===== config.mk =====
export PLATFORM = ihp-sg13g2
export DESIGN_NAME = score_display
export DESIGN_NICKNAME = d
export VERILOG_FILES = /design/src/rtl/score_display_pkg.sv /design/src/rtl/bin2bcd_seq.sv /design/src/rtl/score_display_seg.sv /design/src/rtl/score_display.sv
export SDC_FILE = /design/constraint.sdc
export NUM_CORES = 1
export LEC_CHECK = 0
export ABC_AREA = 1
export BUFFER_PORTS_ARGS = -buffer_cell sg13g2_buf_4
export CORE_MARGIN = 25
export CORE_UTILIZATION = 47
export CTS_BUF_LIST = sg13g2_buf_16
export DETAILED_ROUTE_END_ITERATION = 8
export GPL_TIMING_DRIVEN = 0
export HOLD_SLACK_MARGIN = 0.1
export PLACE_DENSITY_LB_ADDON = 0.05
export SLEW_MARGIN = 20
export SYNTH_ARGS = -nofsm -noshare
export SYNTH_HDL_FRONTEND = slang
export SYNTH_SLANG_ARGS = --single-unit

===== constraint.sdc =====
create_clock -name clk -period 1.8 [get_ports clk]
set_input_delay 0.36 -clock clk [delete_from_list [all_inputs] [get_ports clk]]
set_output_delay 0.36 -clock clk [all_outputs]
set_load 0.1 [all_outputs]

===== src/rtl/score_display_pkg.sv =====
// Shared constants, types and helpers for the score overlay.
package score_display_pkg;

    // Digit cell geometry in pixels: SEG_W x SEG_H cell, SEG_T thick strokes,
    // middle bar occupying rows SEG_MID .. SEG_MID+SEG_T-1.
    localparam int SEG_W   = 10;
    localparam int SEG_H   = 20;
    localparam int SEG_T   = 2;
    localparam int SEG_MID = 9;

    // Default colours (12-bit RGB 4:4:4).
    localparam logic [11:0] RGB_WHITE  = 12'hfff;
    localparam logic [11:0] RGB_YELLOW = 12'hff0;

    // Conversion engine states.
    typedef enum logic [1:0] {
        IDLE   = 2'd0,
        LOAD   = 2'd1,
        SHIFT  = 2'd2,
        COMMIT = 2'd3
    } state_t;

    // 10^n, used as the saturation threshold for an n-digit display.
    function automatic logic [63:0] pow10(input int n);
        logic [63:0] p;
        p = 64'd1;
        for (int i = 0; i < n; i++) begin
            p = p * 64'd10;
        end
        return p;
    endfunction

    // Segment pattern {a,b,c,d,e,f,g} for a BCD digit; non-decimal codes are dark.
    function automatic logic [6:0] seg_pattern(input logic [3:0] d);
        case (d)
            4'd0:    return 7'b1111110;
            4'd1:    return 7'b0110000;
            4'd2:    return 7'b1101101;
            4'd3:    return 7'b1111001;
            4'd4:    return 7'b0110011;
            4'd5:    return 7'b1011011;
            4'd6:    return 7'b1011111;
            4'd7:    return 7'b1110000;
            4'd8:    return 7'b1111111;
            4'd9:    return 7'b1111011;
            default: return 7'b0000000;
        endcase
    endfunction

endpackage


===== src/rtl/bin2bcd_seq.sv =====
// Sequential binary-to-BCD converter (shift-add-3), one bit per cycle.
// Handshake: start is a level request sampled only in IDLE; busy is high from
// LOAD through COMMIT; done is high for exactly the COMMIT cycle, during which
// bcd/sat carry the final result (bcd forced to all 9s when sat is set).
module bin2bcd_seq
    import score_display_pkg::*;
#(
    parameter int W  = 16,
    parameter int ND = 4
) (
    input  logic            clk,
    input  logic            reset,
    input  logic            start,
    input  logic [W-1:0]    bin,
    output logic [4*ND-1:0] bcd,
    output logic            sat,
    output logic            busy,
    output logic            done,
    output state_t          state
);

    // Accumulator carries one guard nibble above the displayed digits.
    localparam int AW = 4 * ND + 4;
    localparam int CW = (W > 1) ? $clog2(W) : 1;
    localparam logic [63:0]     SAT_LIM = pow10(ND);
    localparam logic [4*ND-1:0] NINES   = {ND{4'h9}};

    state_t        next_state;
    logic [W-1:0]  sreg;
    logic [AW-1:0] acc;
    logic [AW-1:0] acc_adj;
    logic [CW-1:0] cnt;

    // State register; reset aborts any conversion in flight.
    always_ff @(posedge clk) begin
        if (reset) begin
            state <= IDLE;
        end else begin
            state <= next_state;
        end
    end

    // Next-state logic.
    always_comb begin
        next_state = state;
        case (state)
            IDLE:    if (start) next_state = LOAD;
            LOAD:    next_state = SHIFT;
            SHIFT:   if (cnt == '0) next_state = COMMIT;
            COMMIT:  next_state = IDLE;
            default: next_state = IDLE;
        endcase
    end

    // Add-3 correction on every nibble that would overflow past 9 when doubled.
    always_comb begin
        acc_adj = acc;
        for (int n = 0; n <= ND; n++) begin
            if (acc[4*n +: 4] >= 4'd5) begin
                acc_adj[4*n +: 4] = acc[4*n +: 4] + 4'd3;
            end
        end
    end

    // Datapath: latch operand in LOAD, shift one bit per SHIFT cycle.
    always_ff @(posedge clk) begin
        if (reset) begin
            sreg <= '0;
            acc  <= '0;
            cnt  <= '0;
            sat  <= 1'b0;
        end else begin
            case (state)
                LOAD: begin
                    sreg <= bin;
                    acc  <= '0;
                    cnt  <= CW'(W - 1);
                    // Overflow comes from the binary value, not the guard nibble.
                    sat  <= (64'(bin) >= SAT_LIM);
                end
                SHIFT: begin
                    acc  <= AW'({acc_adj, sreg[W-1]});
                    sreg <= sreg << 1;
                    if (cnt != '0) begin
                        cnt <= cnt - CW'(1);
                    end
                end
                default: ;
            endcase
        end
    end

    assign bcd  = sat ? NINES : acc[4*ND-1:0];
    assign busy = (state != IDLE);
    assign done = (state == COMMIT);

endmodule


===== src/rtl/score_display_seg.sv =====
// One seven-segment digit cell: reports whether pixel (x, y) is on a lit stroke.
module score_display_seg
    import score_display_pkg::*;
#(
    parameter int X_ORG = 0,
    parameter int Y_ORG = 0
) (
    input  logic [9:0] x,
    input  logic [9:0] y,
    input  logic [3:0] digit,
    input  logic       blank,
    output logic       hit
);

    localparam logic [10:0] XO = 11'(X_ORG);
    localparam logic [10:0] YO = 11'(Y_ORG);

    logic [10:0] dx;
    logic [10:0] dy;
    logic [6:0]  seg;
    logic        in_cell;
    logic        on_a, on_d, on_g, left, right, upper;

    // Cell-relative coordinates and stroke membership for the current pixel.
    always_comb begin
        dx      = {1'b0, x} - XO;
        dy      = {1'b0, y} - YO;
        in_cell = ({1'b0, x} >= XO) && ({1'b0, y} >= YO)
                  && (dx < 11'(SEG_W)) && (dy < 11'(SEG_H));
        seg     = seg_pattern(digit);
        on_a    = (dy < 11'(SEG_T));
        on_d    = (dy >= 11'(SEG_H - SEG_T));
        on_g    = (dy >= 11'(SEG_MID)) && (dy < 11'(SEG_MID + SEG_T));
        left    = (dx < 11'(SEG_T));
        right   = (dx >= 11'(SEG_W - SEG_T));
        upper   = (dy < 11'(SEG_H / 2));
        hit     = !blank && in_cell &&
                  ((seg[6] && on_a) ||
                   (seg[5] && right && upper) ||
                   (seg[4] && right && !upper) ||
                   (seg[3] && on_d) ||
                   (seg[2] && left && !upper) ||
                   (seg[1] && left && upper) ||
                   (seg[0] && on_g));
    end

endmodule


===== src/rtl/score_display.sv =====
// Score overlay: converts the game score to BCD, tracks the high score and
// draws either value as a row of seven-segment digits.
module score_display
    import score_display_pkg::*;
#(
    parameter int          SCORE_W  = 16,
    parameter int          NDIGITS  = 4,
    parameter int          X0       = 565,
    parameter int          Y0       = 20,
    parameter int          PITCH    = 15,
    parameter int          BLANK_LZ = 1,
    parameter logic [11:0] RGB_CUR  = RGB_WHITE,
    parameter logic [11:0] RGB_HI   = RGB_YELLOW
) (
    input  logic               clk,
    input  logic               reset,
    input  logic [9:0]         x,
    input  logic [9:0]         y,
    input  logic [SCORE_W-1:0] score,
    input  logic               show_hi,
    input  logic               clr_hi,
    output logic               busy,
    output logic               done,
    output logic               overflow,
    output logic               isScore,
    output logic [11:0]        score_rgb
);

    localparam int DW = 4 * NDIGITS;

    logic [SCORE_W-1:0] last_conv;
    logic [SCORE_W-1:0] hi_bin;
    logic [DW-1:0]      cur_digits;
    logic [DW-1:0]      hi_digits;
    logic [DW-1:0]      shown;
    logic [DW-1:0]      eng_bcd;
    logic               eng_sat;
    logic               eng_done;
    state_t             eng_state;
    logic [NDIGITS-1:0] blank;
    logic [NDIGITS-1:0] hits;
    logic               lead_zero;

    // A new conversion is requested whenever the score differs from the last
    // value loaded; changes during a conversion are picked up on return to IDLE.
    bin2bcd_seq #(
        .W  (SCORE_W),
        .ND (NDIGITS)
    ) u_conv (
        .clk   (clk),
        .reset (reset),
        .start (score != last_conv),
        .bin   (score),
        .bcd   (eng_bcd),
        .sat   (eng_sat),
        .busy  (busy),
        .done  (eng_done),
        .state (eng_state)
    );

    // Commit digits, overflow and high score; clr_hi clears first, and a
    // simultaneous commit is then compared against the cleared value.
    always_ff @(posedge clk) begin
        if (reset) begin
            last_conv  <= '0;
            hi_bin     <= '0;
            cur_digits <= '0;
            hi_digits  <= '0;
            overflow   <= 1'b0;
            done       <= 1'b0;
        end else begin
            done <= eng_done;
            if (eng_state == LOAD) begin
                last_conv <= score;
            end
            if (eng_done) begin
                cur_digits <= eng_bcd;
                overflow   <= eng_sat;
            end
            if (clr_hi) begin
                hi_bin    <= '0;
                hi_digits <= '0;
            end
            if (eng_done && (last_conv > (clr_hi ? {SCORE_W{1'b0}} : hi_bin))) begin
                hi_bin    <= last_conv;
                hi_digits <= eng_bcd;
            end
        end
    end

    // Pick the displayed value and blank leading zeros (the last digit always shows).
    always_comb begin
        shown     = show_hi ? hi_digits : cur_digits;
        lead_zero = 1'b1;
        blank     = '0;
        for (int i = 0; i < NDIGITS; i++) begin
            lead_zero = lead_zero && (shown[4*(NDIGITS-1-i) +: 4] == 4'd0);
            blank[i]  = (BLANK_LZ != 0) && lead_zero && (i != NDIGITS - 1);
        end
    end

    // Digit i = 0 is the most significant and sits leftmost.
    for (genvar g = 0; g < NDIGITS; g++) begin : g_digit
        score_display_seg #(
            .X_ORG (X0 + g * PITCH),
            .Y_ORG (Y0)
        ) u_seg (
            .x     (x),
            .y     (y),
            .digit (shown[4*(NDIGITS-1-g) +: 4]),
            .blank (blank[g]),
            .hit   (hits[g])
        );
    end

    assign isScore   = |hits;
    assign score_rgb = show_hi ? RGB_HI : RGB_CUR;

endmodule


===== ihp-sg13g2_excerpts/config.mk =====
# From ihp-sg13g2/config.mk (excerpt)
# A value set with ?= is a default, which the design's own settings replace.
export DONT_USE_CELLS += \
sg13g2_lgcp_1 \
sg13g2_sighold \
sg13g2_slgcp_1 \
sg13g2_dfrbp_2
export IO_PLACER_V ?= Metal2
export IO_PLACER_H ?= Metal3
export CORE_MARGIN ?= 17.5
export PLACE_DENSITY ?= 0.65
export MIN_ROUTING_LAYER    ?= Metal2
export MAX_ROUTING_LAYER    ?= Metal5

===== ihp-sg13g2_excerpts/tech.lef =====
# From ihp-sg13g2/lef/sg13g2_tech.lef (excerpt)
LAYER Metal2
  TYPE ROUTING ;
  DIRECTION VERTICAL ;
  PITCH 0.48 ;
  WIDTH 0.20 ;
END Metal2
LAYER Metal3
  TYPE ROUTING ;
  DIRECTION HORIZONTAL ;
  PITCH 0.42 ;
  WIDTH 0.20 ;
END Metal3
LAYER Metal4
  TYPE ROUTING ;
  DIRECTION VERTICAL ;
  PITCH 0.48 ;
  WIDTH 0.20 ;
END Metal4
LAYER Metal5
  TYPE ROUTING ;
  DIRECTION HORIZONTAL ;
  PITCH 0.42 ;
  WIDTH 0.20 ;
END Metal5
# From ihp-sg13g2/lef/sg13g2_stdcell.lef (excerpt)
SITE CoreSite
  CLASS CORE ;
  SIZE 0.48 BY 3.78 ;
END CoreSite

===== ihp-sg13g2_excerpts/setRC.tcl =====
# From ihp-sg13g2/setRC.tcl (excerpt)
# Resistance in kohm and capacitance in pF, per um of wire. Final timing uses extracted values instead.
set_layer_rc -layer Metal2 -resistance 2.53519E-03 -capacitance 1.69121E-04
set_layer_rc -layer Metal3 -resistance 1.54329E-03 -capacitance 1.82832E-04
set_layer_rc -layer Metal4 -resistance 6.31424E-04 -capacitance 1.66454E-04
set_layer_rc -layer Metal5 -resistance 6.84051E-04 -capacitance 8.57431E-05
set_wire_rc -signal -resistance 2.07259E-03 -capacitance 1.73072E-04
set_wire_rc -clock -resistance 2.48603E-03 -capacitance 1.44812E-04

===== ihp-sg13g2_excerpts/cells.lib =====
/* An excerpt, not the whole library; the values are those that the flow read. It holds, for a
   selection of cell families, the type with the most instances after synthesis. Some cells of the
   worst setup path after layout are included. Delay tables are given for some arcs of that path,
   cut to the rows and columns near its slews and loads. Other cells, attributes and tables are
   omitted. */
/* ihp-sg13g2/lib/sg13g2_stdcell_typ_1p20V_25C.lib */
library (sg13g2_stdcell_typ_1p20V_25C) {
  delay_model : table_lookup;
  capacitive_load_unit (1,pf);
  leakage_power_unit : "1pW";
  time_unit : "1ns";
  voltage_unit : "1V";
  input_threshold_pct_fall : 50;
  input_threshold_pct_rise : 50;
  nom_temperature : 25;
  nom_voltage : 1.2;
  output_threshold_pct_fall : 50;
  output_threshold_pct_rise : 50;
  slew_lower_threshold_pct_fall : 20;
  slew_lower_threshold_pct_rise : 20;
  slew_upper_threshold_pct_fall : 80;
  slew_upper_threshold_pct_rise : 80;
  operating_conditions (sg13g2_stdcell_typ_1p20V_25C) {
    process : 1;
    temperature : 25;
    voltage : 1.2;
  }
  lu_table_template (TIMING_DELAY_7x7ds1) {
    variable_1 : input_net_transition;
    variable_2 : total_output_net_capacitance;
  }
  cell (sg13g2_buf_4) {
    area : 14.5152;
    pin (X) {
      direction : "output";
      function : "A";
      timing () {
        related_pin : "A";
        timing_sense : positive_unate;
        timing_type : combinational;
        cell_fall (TIMING_DELAY_7x7ds1) {
          index_1 ("0.0186, 0.0966");
          index_2 ("0.001, 0.0936, 0.156");
          values ( \
            "0.0624446, 0.126646, 0.162059", \
            "0.0998451, 0.165055, 0.200625" \
          );
        }
      }
    }
    pin (A) {
      direction : "input";
      capacitance : 0.00370215;
      rise_capacitance : 0.0038592;
      fall_capacitance : 0.00354511;
    }
  }
  cell (sg13g2_inv_1) {
    area : 5.4432;
    cell_leakage_power : 63.0032;
    pin (Y) {
      direction : "output";
      function : "!(A)";
    }
    pin (A) {
      direction : "input";
      capacitance : 0.00286745;
      rise_capacitance : 0.0029192;
      fall_capacitance : 0.00281571;
    }
  }
  cell (sg13g2_nand2_1) {
    area : 7.2576;
    cell_leakage_power : 81.2456;
    pin (Y) {
      direction : "output";
      function : "!(A*B)";
      timing () {
        related_pin : "B";
        timing_sense : negative_unate;
        timing_type : combinational;
        cell_rise (TIMING_DELAY_7x7ds1) {
          index_1 ("0.0186, 0.0966, 0.174");
          index_2 ("0.001, 0.0234");
          values ( \
            "0.0264791, 0.090237", \
            "0.0522366, 0.133473", \
            "0.0659379, 0.1681" \
          );
        }
      }
    }
    pin (A) {
      direction : "input";
      capacitance : 0.00288593;
      rise_capacitance : 0.00292764;
      fall_capacitance : 0.00284422;
    }
    pin (B) {
      direction : "input";
      capacitance : 0.00297812;
      rise_capacitance : 0.00309603;
      fall_capacitance : 0.0028602;
    }
  }
  cell (sg13g2_nand2_2) {
    area : 10.8864;
    pin (Y) {
      direction : "output";
      function : "!(A*B)";
      timing () {
        related_pin : "A";
        timing_sense : negative_unate;
        timing_type : combinational;
        cell_fall (TIMING_DELAY_7x7ds1) {
          index_1 ("0.0186, 0.0966");
          index_2 ("0.001, 0.0468");
          values ( \
            "0.027759, 0.128487", \
            "0.0486642, 0.169885" \
          );
        }
      }
      timing () {
        related_pin : "B";
        timing_sense : negative_unate;
        timing_type : combinational;
        cell_fall (TIMING_DELAY_7x7ds1) {
          index_1 ("0.0186, 0.0966");
          index_2 ("0.001, 0.0468");
          values ( \
            "0.0335398, 0.133185", \
            "0.0573555, 0.170153" \
          );
        }
      }
    }
    pin (A) {
      direction : "input";
      capacitance : 0.00559162;
      rise_capacitance : 0.00568422;
      fall_capacitance : 0.00549903;
    }
    pin (B) {
      direction : "input";
      capacitance : 0.00571313;
      rise_capacitance : 0.00595231;
      fall_capacitance : 0.00547395;
    }
  }
  cell (sg13g2_nand3_1) {
    area : 9.072;
    pin (Y) {
      direction : "output";
      function : "!(A*B*C)";
      timing () {
        related_pin : "A";
        timing_sense : negative_unate;
        timing_type : combinational;
        cell_fall (TIMING_DELAY_7x7ds1) {
          index_1 ("0.0186, 0.0966, 0.174, 0.3294, 0.6408");
          index_2 ("0.001, 0.0234, 0.039");
          values ( \
            "0.0439296, 0.180243, 0.273306", \
            "0.0694206, 0.217081, 0.310674", \
            "0.0856332, 0.252329, 0.347774", \
            "0.108146, 0.311207, 0.416124", \
            "0.140848, 0.401689, 0.527262" \
          );
        }
      }
      timing () {
        related_pin : "C";
        timing_sense : negative_unate;
        timing_type : combinational;
        cell_fall (TIMING_DELAY_7x7ds1) {
          index_1 ("0.0186, 0.0966, 0.174");
          index_2 ("0.001, 0.0234");
          values ( \
            "0.0571511, 0.192513", \
            "0.0828929, 0.223763", \
            "0.099889, 0.250183" \
          );
        }
      }
    }
    pin (A) {
      direction : "input";
      capacitance : 0.00287977;
      rise_capacitance : 0.00291574;
      fall_capacitance : 0.0028438;
    }
    pin (B) {
      direction : "input";
      capacitance : 0.00300949;
      rise_capacitance : 0.00311491;
      fall_capacitance : 0.00290407;
    }
    pin (C) {
      direction : "input";
      capacitance : 0.00297917;
      rise_capacitance : 0.00310025;
      fall_capacitance : 0.00285809;
    }
  }
  cell (sg13g2_nor2_1) {
    area : 7.2576;
    cell_leakage_power : 82.9235;
    pin (Y) {
      direction : "output";
      function : "!(A+B)";
    }
    pin (A) {
      direction : "input";
      capacitance : 0.00304068;
      rise_capacitance : 0.00301218;
      fall_capacitance : 0.00306918;
    }
    pin (B) {
      direction : "input";
      capacitance : 0.00291906;
      rise_capacitance : 0.00299277;
      fall_capacitance : 0.00284534;
    }
  }
  cell (sg13g2_nor3_2) {
    area : 16.3296;
    pin (Y) {
      direction : "output";
      function : "!(A+B+C)";
      timing () {
        related_pin : "C";
        timing_sense : negative_unate;
        timing_type : combinational;
        cell_rise (TIMING_DELAY_7x7ds1) {
          index_1 ("0.0186, 0.0966, 0.174");
          index_2 ("0.001, 0.0468");
          values ( \
            "0.0462979, 0.253526", \
            "0.0695274, 0.282839", \
            "0.0837911, 0.313448" \
          );
        }
      }
    }
    pin (A) {
      direction : "input";
      capacitance : 0.00575969;
      rise_capacitance : 0.00569391;
      fall_capacitance : 0.00582547;
    }
    pin (B) {
      direction : "input";
      capacitance : 0.0057518;
      rise_capacitance : 0.00575015;
      fall_capacitance : 0.00575344;
    }
    pin (C) {
      direction : "input";
      capacitance : 0.00557185;
      rise_capacitance : 0.00574315;
      fall_capacitance : 0.00540054;
    }
  }
}

# After elaboration in Yosys (flattened, before gate mapping)
# Memory sizes are Yosys's and may differ from the RTL's.
# Cells that the tools add are included.
# op_classes
n_reduce_logical	107
n_lt_le_gt_ge	30
n_mux	19
eq_ne	7
n_addsub	11
# ops
operator	count
$mux W16	6
$logic_and A1 B1 Y1	67
$lt A11 B4 Y1 const B	6
$ge A11 B4 Y1 const B	5
$lt A11 B2 Y1 const B	5
$sub A10 B10 Y11 const B	4
$ge A10 B10 Y1 const B	4
$pmux W20 S2	1
$pmux W16 S2	1
$logic_or A1 B1 Y1	24
$mux W4	6
$ge A4 B3 Y1 const B	5
$add A4 B2 Y4 const B	4
$ge A16 B14 Y1 const B	1
$gt A16 B16 Y1	1
$logic_not A4 Y1	4
$ne A16 B16 Y1	1
$ge A11 B5 Y1 const B	1
$lt A11 B5 Y1 const B	1
$sub A10 B5 Y11 const B	1
$ge A10 B5 Y1 const B	1
$pmux W2 S4	1
$pmux W4 S2	1
$ne A2 B1 Y1 const B	3
12 further kinds	20
# word_totals
mem_bits_ro	448
output_inout_bits	16
in_bits	40
ff_bits	109
wordCells	189
mem_count	4
# mem_list
name	depth	width	read_ports	rd_ports_with_merged_regs	write_ports	line	rtl
(name not given)	16	7	1	0	0	score_display_pkg.sv:35	case (d)
(name not given)	16	7	1	0	0	score_display_pkg.sv:35	
(name not given)	16	7	1	0	0	score_display_pkg.sv:35	
(name not given)	16	7	1	0	0	score_display_pkg.sv:35	

# Depth between registers and ports, before layout
# logic_depth
word_depth	12
depth_mapped	18
ltp_nobuf	16

# Hierarchy
# From an unflattened synthesis, not the netlist that was laid out.
# hier_totals
hier_cells	1071
hier_area_um2	13400.8
# modules_own_cells
module	instances	area_per_inst_um2	cells_each	seq_area_each_um2
score_display	1	6773.0	482	3233.3
bin2bcd_seq	1	3759.2	259	1910.6
score_display_seg (g_digit[2].u_seg)	1	818.3	94	0.0
score_display_seg (g_digit[0].u_seg)	1	742.1	87	0.0
score_display_seg (g_digit[1].u_seg)	1	704.0	78	0.0
score_display_seg (g_digit[3].u_seg)	1	604.2	71	0.0

# Worst setup path before layout
# OpenSTA, ideal clock, no wires.
# synth_path
kind	input -> output
startpoint	in show_hi
endpoint	out isScore
stages	16
required_time_ps	1440
arrival_time_ps	1877
path_buffers	2
slack_ps	-437
cell_sequence	buf_8 inv_2 buf_8 nand2_1 nand2_2 inv_1 nand2b_1 nand2_1 nand2_1 nand2_1 nand2_1 nand2_1 nand3_1 a21oi_1 nor3_1 nor2b_1
# synth_via
elab_chain_len	12
elab_cells_between_ends	89
classes_between	mux (1); reduce/logical (84); memory (4)
# synth_lines
item	line	rtl
from (decl)	score_display.sv:20	input logic show_hi,
$mux W16 (*)	score_display.sv:93	shown = show_hi ? hi_digits : cur_digits;
$mem_v2 Z16 W7	n/a	
$logic_and A1 B1 Y1 (2 in series)	score_display_seg.sv:39	(seg[5] && right && upper) ||
$logic_or A1 B1 Y1	score_display_seg.sv:38	((seg[6] && on_a) ||
$logic_or A1 B1 Y1	score_display_seg.sv:39	
$logic_or A1 B1 Y1	score_display_seg.sv:40	(seg[4] && right && !upper) ||
$logic_or A1 B1 Y1	score_display_seg.sv:41	(seg[3] && on_d) ||
$logic_or A1 B1 Y1	score_display_seg.sv:42	(seg[2] && left && !upper) ||
$logic_or A1 B1 Y1	score_display_seg.sv:43	(seg[1] && left && upper) ||
$logic_and A1 B1 Y1	score_display_seg.sv:37	hit = !blank && in_cell &&
$reduce_or A4 Y1 (*)	score_display.sv:116	assign isScore = |hits;
to (decl)	score_display.sv:25	output logic isScore,
# Every way passes the cells marked *; elsewhere a longest branch is shown, timed or not.

# Worst setup path after layout
# layout_path
startpoint	in y[9]
endpoint	out isScore
# layout_via
elab_chain_len	11
elab_cells_between_ends	82
classes_between	add/sub (1); order compare (7); reduce/logical (74)
# layout_lines
item	line	rtl
from (decl)	score_display.sv:18	input logic [9:0] y,
$sub A10 B5 Y11	score_display_seg.sv:27	dy = {1'b0, y} - YO;
$lt A11 B2 Y1 / $lt A11 B4 Y1 (equally long branches)	score_display_seg.sv:31, score_display_seg.sv:36	
$logic_and A1 B1 Y1, or another cell as far along	score_display_seg.sv:38	
$logic_or A1 B1 Y1 / $logic_and A1 B1 Y1 (equally long branches)	score_display_seg.sv:38, score_display_seg.sv:40	
$logic_or A1 B1 Y1	score_display_seg.sv:39	
$logic_or A1 B1 Y1	score_display_seg.sv:40	
$logic_or A1 B1 Y1	score_display_seg.sv:41	
$logic_or A1 B1 Y1	score_display_seg.sv:42	
$logic_or A1 B1 Y1	score_display_seg.sv:43	
$logic_and A1 B1 Y1	score_display_seg.sv:37	
$reduce_or A4 Y1 (*)	score_display.sv:116	
# Marks and branches as above.

# Use of the excerpt's cells after synthesis
# synth_cells_by_type
lib_cell	count	area_um2
nand2_1	190	1378.9
inv_1	127	691.3
nor2_1	125	907.2
nand3_1	50	453.6
nand2_2	23	250.4
nor3_2	4	65.3
buf_4	1	14.5
other types (28)	483	9189.2
total	1003	12950.4

# Slew, load and delay along the final worst setup path
# With extracted wires. A load is pins plus wire; the timer also models wire resistance, so a delay can differ from the table's value at that load.
# layout_launch
kind	input -> output
port_arrival_ns	0.3600
# layout_path_arcs
lib_cell	pins	edges	input_wire_delay_ns	input_slew_ns	output_load_pF	arc_delay_ns
buf_4	A -> X	fall -> fall	0.0001	0.0001	0.0042	0.0558
nor2_1	A -> Y	fall -> rise	0.0000	0.0180	0.0044	0.0618
nand3_1	A -> Y	rise -> fall	0.0000	0.0528	0.0114	0.1208
nor2_2	A -> Y	fall -> rise	0.0002	0.1170	0.0103	0.0979
nand2_2	A -> Y	rise -> fall	0.0001	0.0667	0.0347	0.1239
nor3_2	C -> Y	fall -> rise	0.0003	0.1179	0.0369	0.2439
nand3_1	A -> Y	rise -> fall	0.0002	0.2628	0.0035	0.1196
nand2_1	B -> Y	fall -> rise	0.0000	0.0920	0.0038	0.0608
nand3_1	C -> Y	rise -> fall	0.0000	0.0429	0.0069	0.1015
nand2_2	B -> Y	fall -> rise	0.0001	0.0828	0.0091	0.0588
nand2_2	B -> Y	rise -> fall	0.0001	0.0427	0.0060	0.0523
nor3_2	C -> Y	fall -> rise	0.0000	0.0337	0.0103	0.0930
nor2b_2	A -> Y	rise -> fall	0.0002	0.1009	0.0088	0.0543
buf_8	A -> X	fall -> fall	0.0000	0.0354	0.1027	0.1059
# layout_path_end
arrival_time_ns	1.7134
required_time_ns	1.4400
slack_ns	-0.2734

==> reports/metrics.yaml <==
status: "finished, violations left"
violations: "max-fanout violations, negative setup slack"
cts_root_buf: "buf_16"
min_period_over_period: 1.15
postRouteAntennaNets: 0
cp_num_buf_inv: 2
insertion_delay_ns: 0.22
slew_headroom: 0.879
final_cell_mix: "nand2_1, inv_1, nor2_1"
slowest_delay_ns: 0.24
grt_overflow: 0
p_leak_nw: 757
synth_mux_area_frac: 0
synthSimpleGateAreaFrac: 0.298
hold_viol: 0
ir_drop_mv: 12.2
cts_made_buffers: 17
final_max_slew_viol_count: 0
antenna_found_initial: 0
crit_family: "simple AND/OR/NAND/NOR gates"
p_sw_w: 0.00129
via_per_inst: 5.56
globalRouteTotalUtil: 0.0791
clock_skew_ns: 0.00666
max_freq_mhz: 482
gp_congestion: 0.562
synth_compound_area_frac: 0.170
setup_viol: 1
internal-power_w: 0.00503
fillers: 1553
post_drt_wl_per_cell_um: 22.4
critPathMaxFanout: 7
worstMarginPinSlew_ns: 0.305
synth-xor-area-share: 0.0123
die_area_sq_um: 46700
cts.clk_slew.worst_paths_ns: 0.02
yosysWarnings: 1
p_per_area_nw_per_um2: 397
yosys-top-cells-area: "dfrbpq_1, nand2_1, a21oi_1, nor2_1, inv_1"
die_h_um: 216
synthFlopType: "dfrbpq_1"
yosysSeqAreaShare: 0.397
grt_pass1_wl_um: 43900
setup_ws_ns: -0.273
crit_chain: "buf_4 > nor2_1 > nand3_1 > nor2_2 > nand2_2 > nor3_2 > nand3_1 > nand2_1 > nand3_1 > nand2_2 > nand2_2 > nor3_2 > nor2b_2 > buf_8"
hp-class: "flip-flop to flip-flop"
diodes: 0
grt_pass1_vias: 7045
dpl.hpwl_um: 22700
rsz0062_at_grt: "true"
clockPowerShare: 0.325
period_needed_ns: 2.07
cts_max_level: 4
combPwrFrac: 0.143
vias: 6874
yosys.cell_types.count: 35
final_common_cell: "nand2_1"
syn_area_sq_um: 13000
synth_comb_area_leader: "simple AND/OR/NAND/NOR gates"
drt_iter0_drc: 459
slowest_stage: "nor3_2"
core_sq_um: 26800
die_x_um: 216
synth_top_area_frac: 0.397
io-pin-count: 56
netlist_instances: 1003
syn_to_final_growth_pct: 23.0
fin_cells: 1236
endpoint_kind: "output pin"
nets: 1271
timing.hold.ws_ns: 0.282
io_buffers: 42
clockBufferDepth: 2
avgSynthCellArea_sq_um: 12.9
p_sw_frac: 0.204
drv_fanout: 1
crit_arrival_ns: 1.71
drt-pass1-iter-count: 4
post-route-drc-count: 0
tap_cells: 0
totalWireLength_um: 27700
start_util: 0.483
critPathLaunchType: "input port"
criticalPathCategory: "input port to output pin"
clock_sinks: 105
worst_ep_required_time_ns: 1.44
cts_tree: "built"
rows: 43
drv_cap: 0
placed_cells: 1197
synth_seq_cells: 105
drive_gt1_frac: 0.133
seq_power_share: 0.532
synth_top_area_cell: "dfrbpq_1"
grt_max_degree: 17
[cells by family (layout without fill, tap and decap cells)]
family / count (synthesis) / in the layout
buffers and inverters: 195 / 316
and+or+nand+nor: 473 / 473
xor gates and xnor gates: 11 / 11
DFF: 105 / 105
AOI/OAI and AO/OA: 218 / 218
other: 1 / 113
[power groups by stage]
stage          sequential (W)  clock, W  combinational (W)
4_1_cts               0.00336   0.00209           0.000887
2_1_floorplan         0.00338         0           0.000601
5_1_grt               0.00337   0.00217            0.00101
3_3_place_gp          0.00339         0           0.000820
3_5_place_dp          0.00339         0           0.000860
6_report              0.00336   0.00205           0.000905
[through the flow]
stage                      util  setup TNS [ns]  setup WS, ns  area (sq um)  power, W
final                     0.594          -0.273        -0.273         15900   0.00632
after global routing      0.594          -0.426        -0.425         15900   0.00655
after CTS                 0.590          -0.272        -0.272         15800   0.00634
after detailed placement  0.551          -11.28        -0.565         14800   0.00425
after global placement    0.540          -0.347        -0.347         14500   0.00421
after floorplan               -         -0.0842       -0.0842         13900   0.00398
[area by class of cell]
cell class                 count  area [sq um]  share of cell area
buffer                        63           896              0.0563
clock buffer                  17           771              0.0484
clock inverter                 7          38.1             0.00239
inverter                     132           778              0.0489
multi-input combinational    702          6300               0.396
sequential                   105          5140               0.323
tie                          113           820              0.0515
timing repair buffer          97          1180              0.0740
[flip-flops by register name (all words and copies together) (netlist names)]
name,count
u_conv.sreg,16
hi_bin,16
last_conv,16
u_conv.cnt,4
u_conv.sat,1
overflow,1
u_conv.state,2
done,1
cur_digits,16
u_conv.acc,16
hi_digits,16
[synthesized netlist by cell type, drive strengths merged, types with 10 or more instances]
| cell | number |
|---|---|
| nand2 | 213 |
| o21ai | 58 |
| a22oi | 20 |
| nor3 | 24 |
| inv | 132 |
| nand2b | 17 |
| a21oi | 117 |
| nand4 | 13 |
| nor2 | 129 |
| buf | 63 |
| nand3 | 50 |
| xnor2 | 10 |
| a221oi | 18 |
| dfrbpq | 105 |
[worst reg2reg max path, stage by stage (launching register included)]
cell and delay [ns]:
dfrbpq_1 0.24, inv_1 0.12, and3_1 0.11, nor2_1 0.06, and2_2 0.12, nand4_1 0.14
nor2_1 0.09, nor2_1 0.05, nand2_2 0.05, buf_8 0.10, buf_8 0.08, buf_4 0.12
nand3_1 0.12, a21oi_2 0.08
[metal layers]
layer	GRT usage	vias up	routed length, um	share of wire
Metal5	0	-	0	0
Metal4	0.00130	0	859	0.031
Metal3	0.132	158	12700	0.46
Metal2	0.189	3025	14100	0.51
Metal1	-	3691	-	-
[path summary, 6_finish.rpt]
kind	start	to	slack [ns]	depth (start not counted)
setup reg to reg	last_conv[15]$_SDFFE_PP0P_	hi_digits[14]$_SDFFE_PP0P_	0.21	13
hold reg to reg	cur_digits[5]$_SDFFE_PP0P_	cur_digits[5]$_SDFFE_PP0P_	0.28	2
hold / removal	cur_digits[5]$_SDFFE_PP0P_	cur_digits[5]$_SDFFE_PP0P_	0.28	2
setup / recovery	y[9]	isScore	-0.27	14
[timing repair]
| action | CTS | global route |
|---|---|---|
| setup buffers | 14 | 1 |
| pin swaps | 8 | 5 |
| endpoints found under the setup margin | 27 | 27 |
| hold buffers | 0 | 0 |
| resized for setup | 27 | 13 |
No activity file was read; power rests on OpenSTA's default activity.
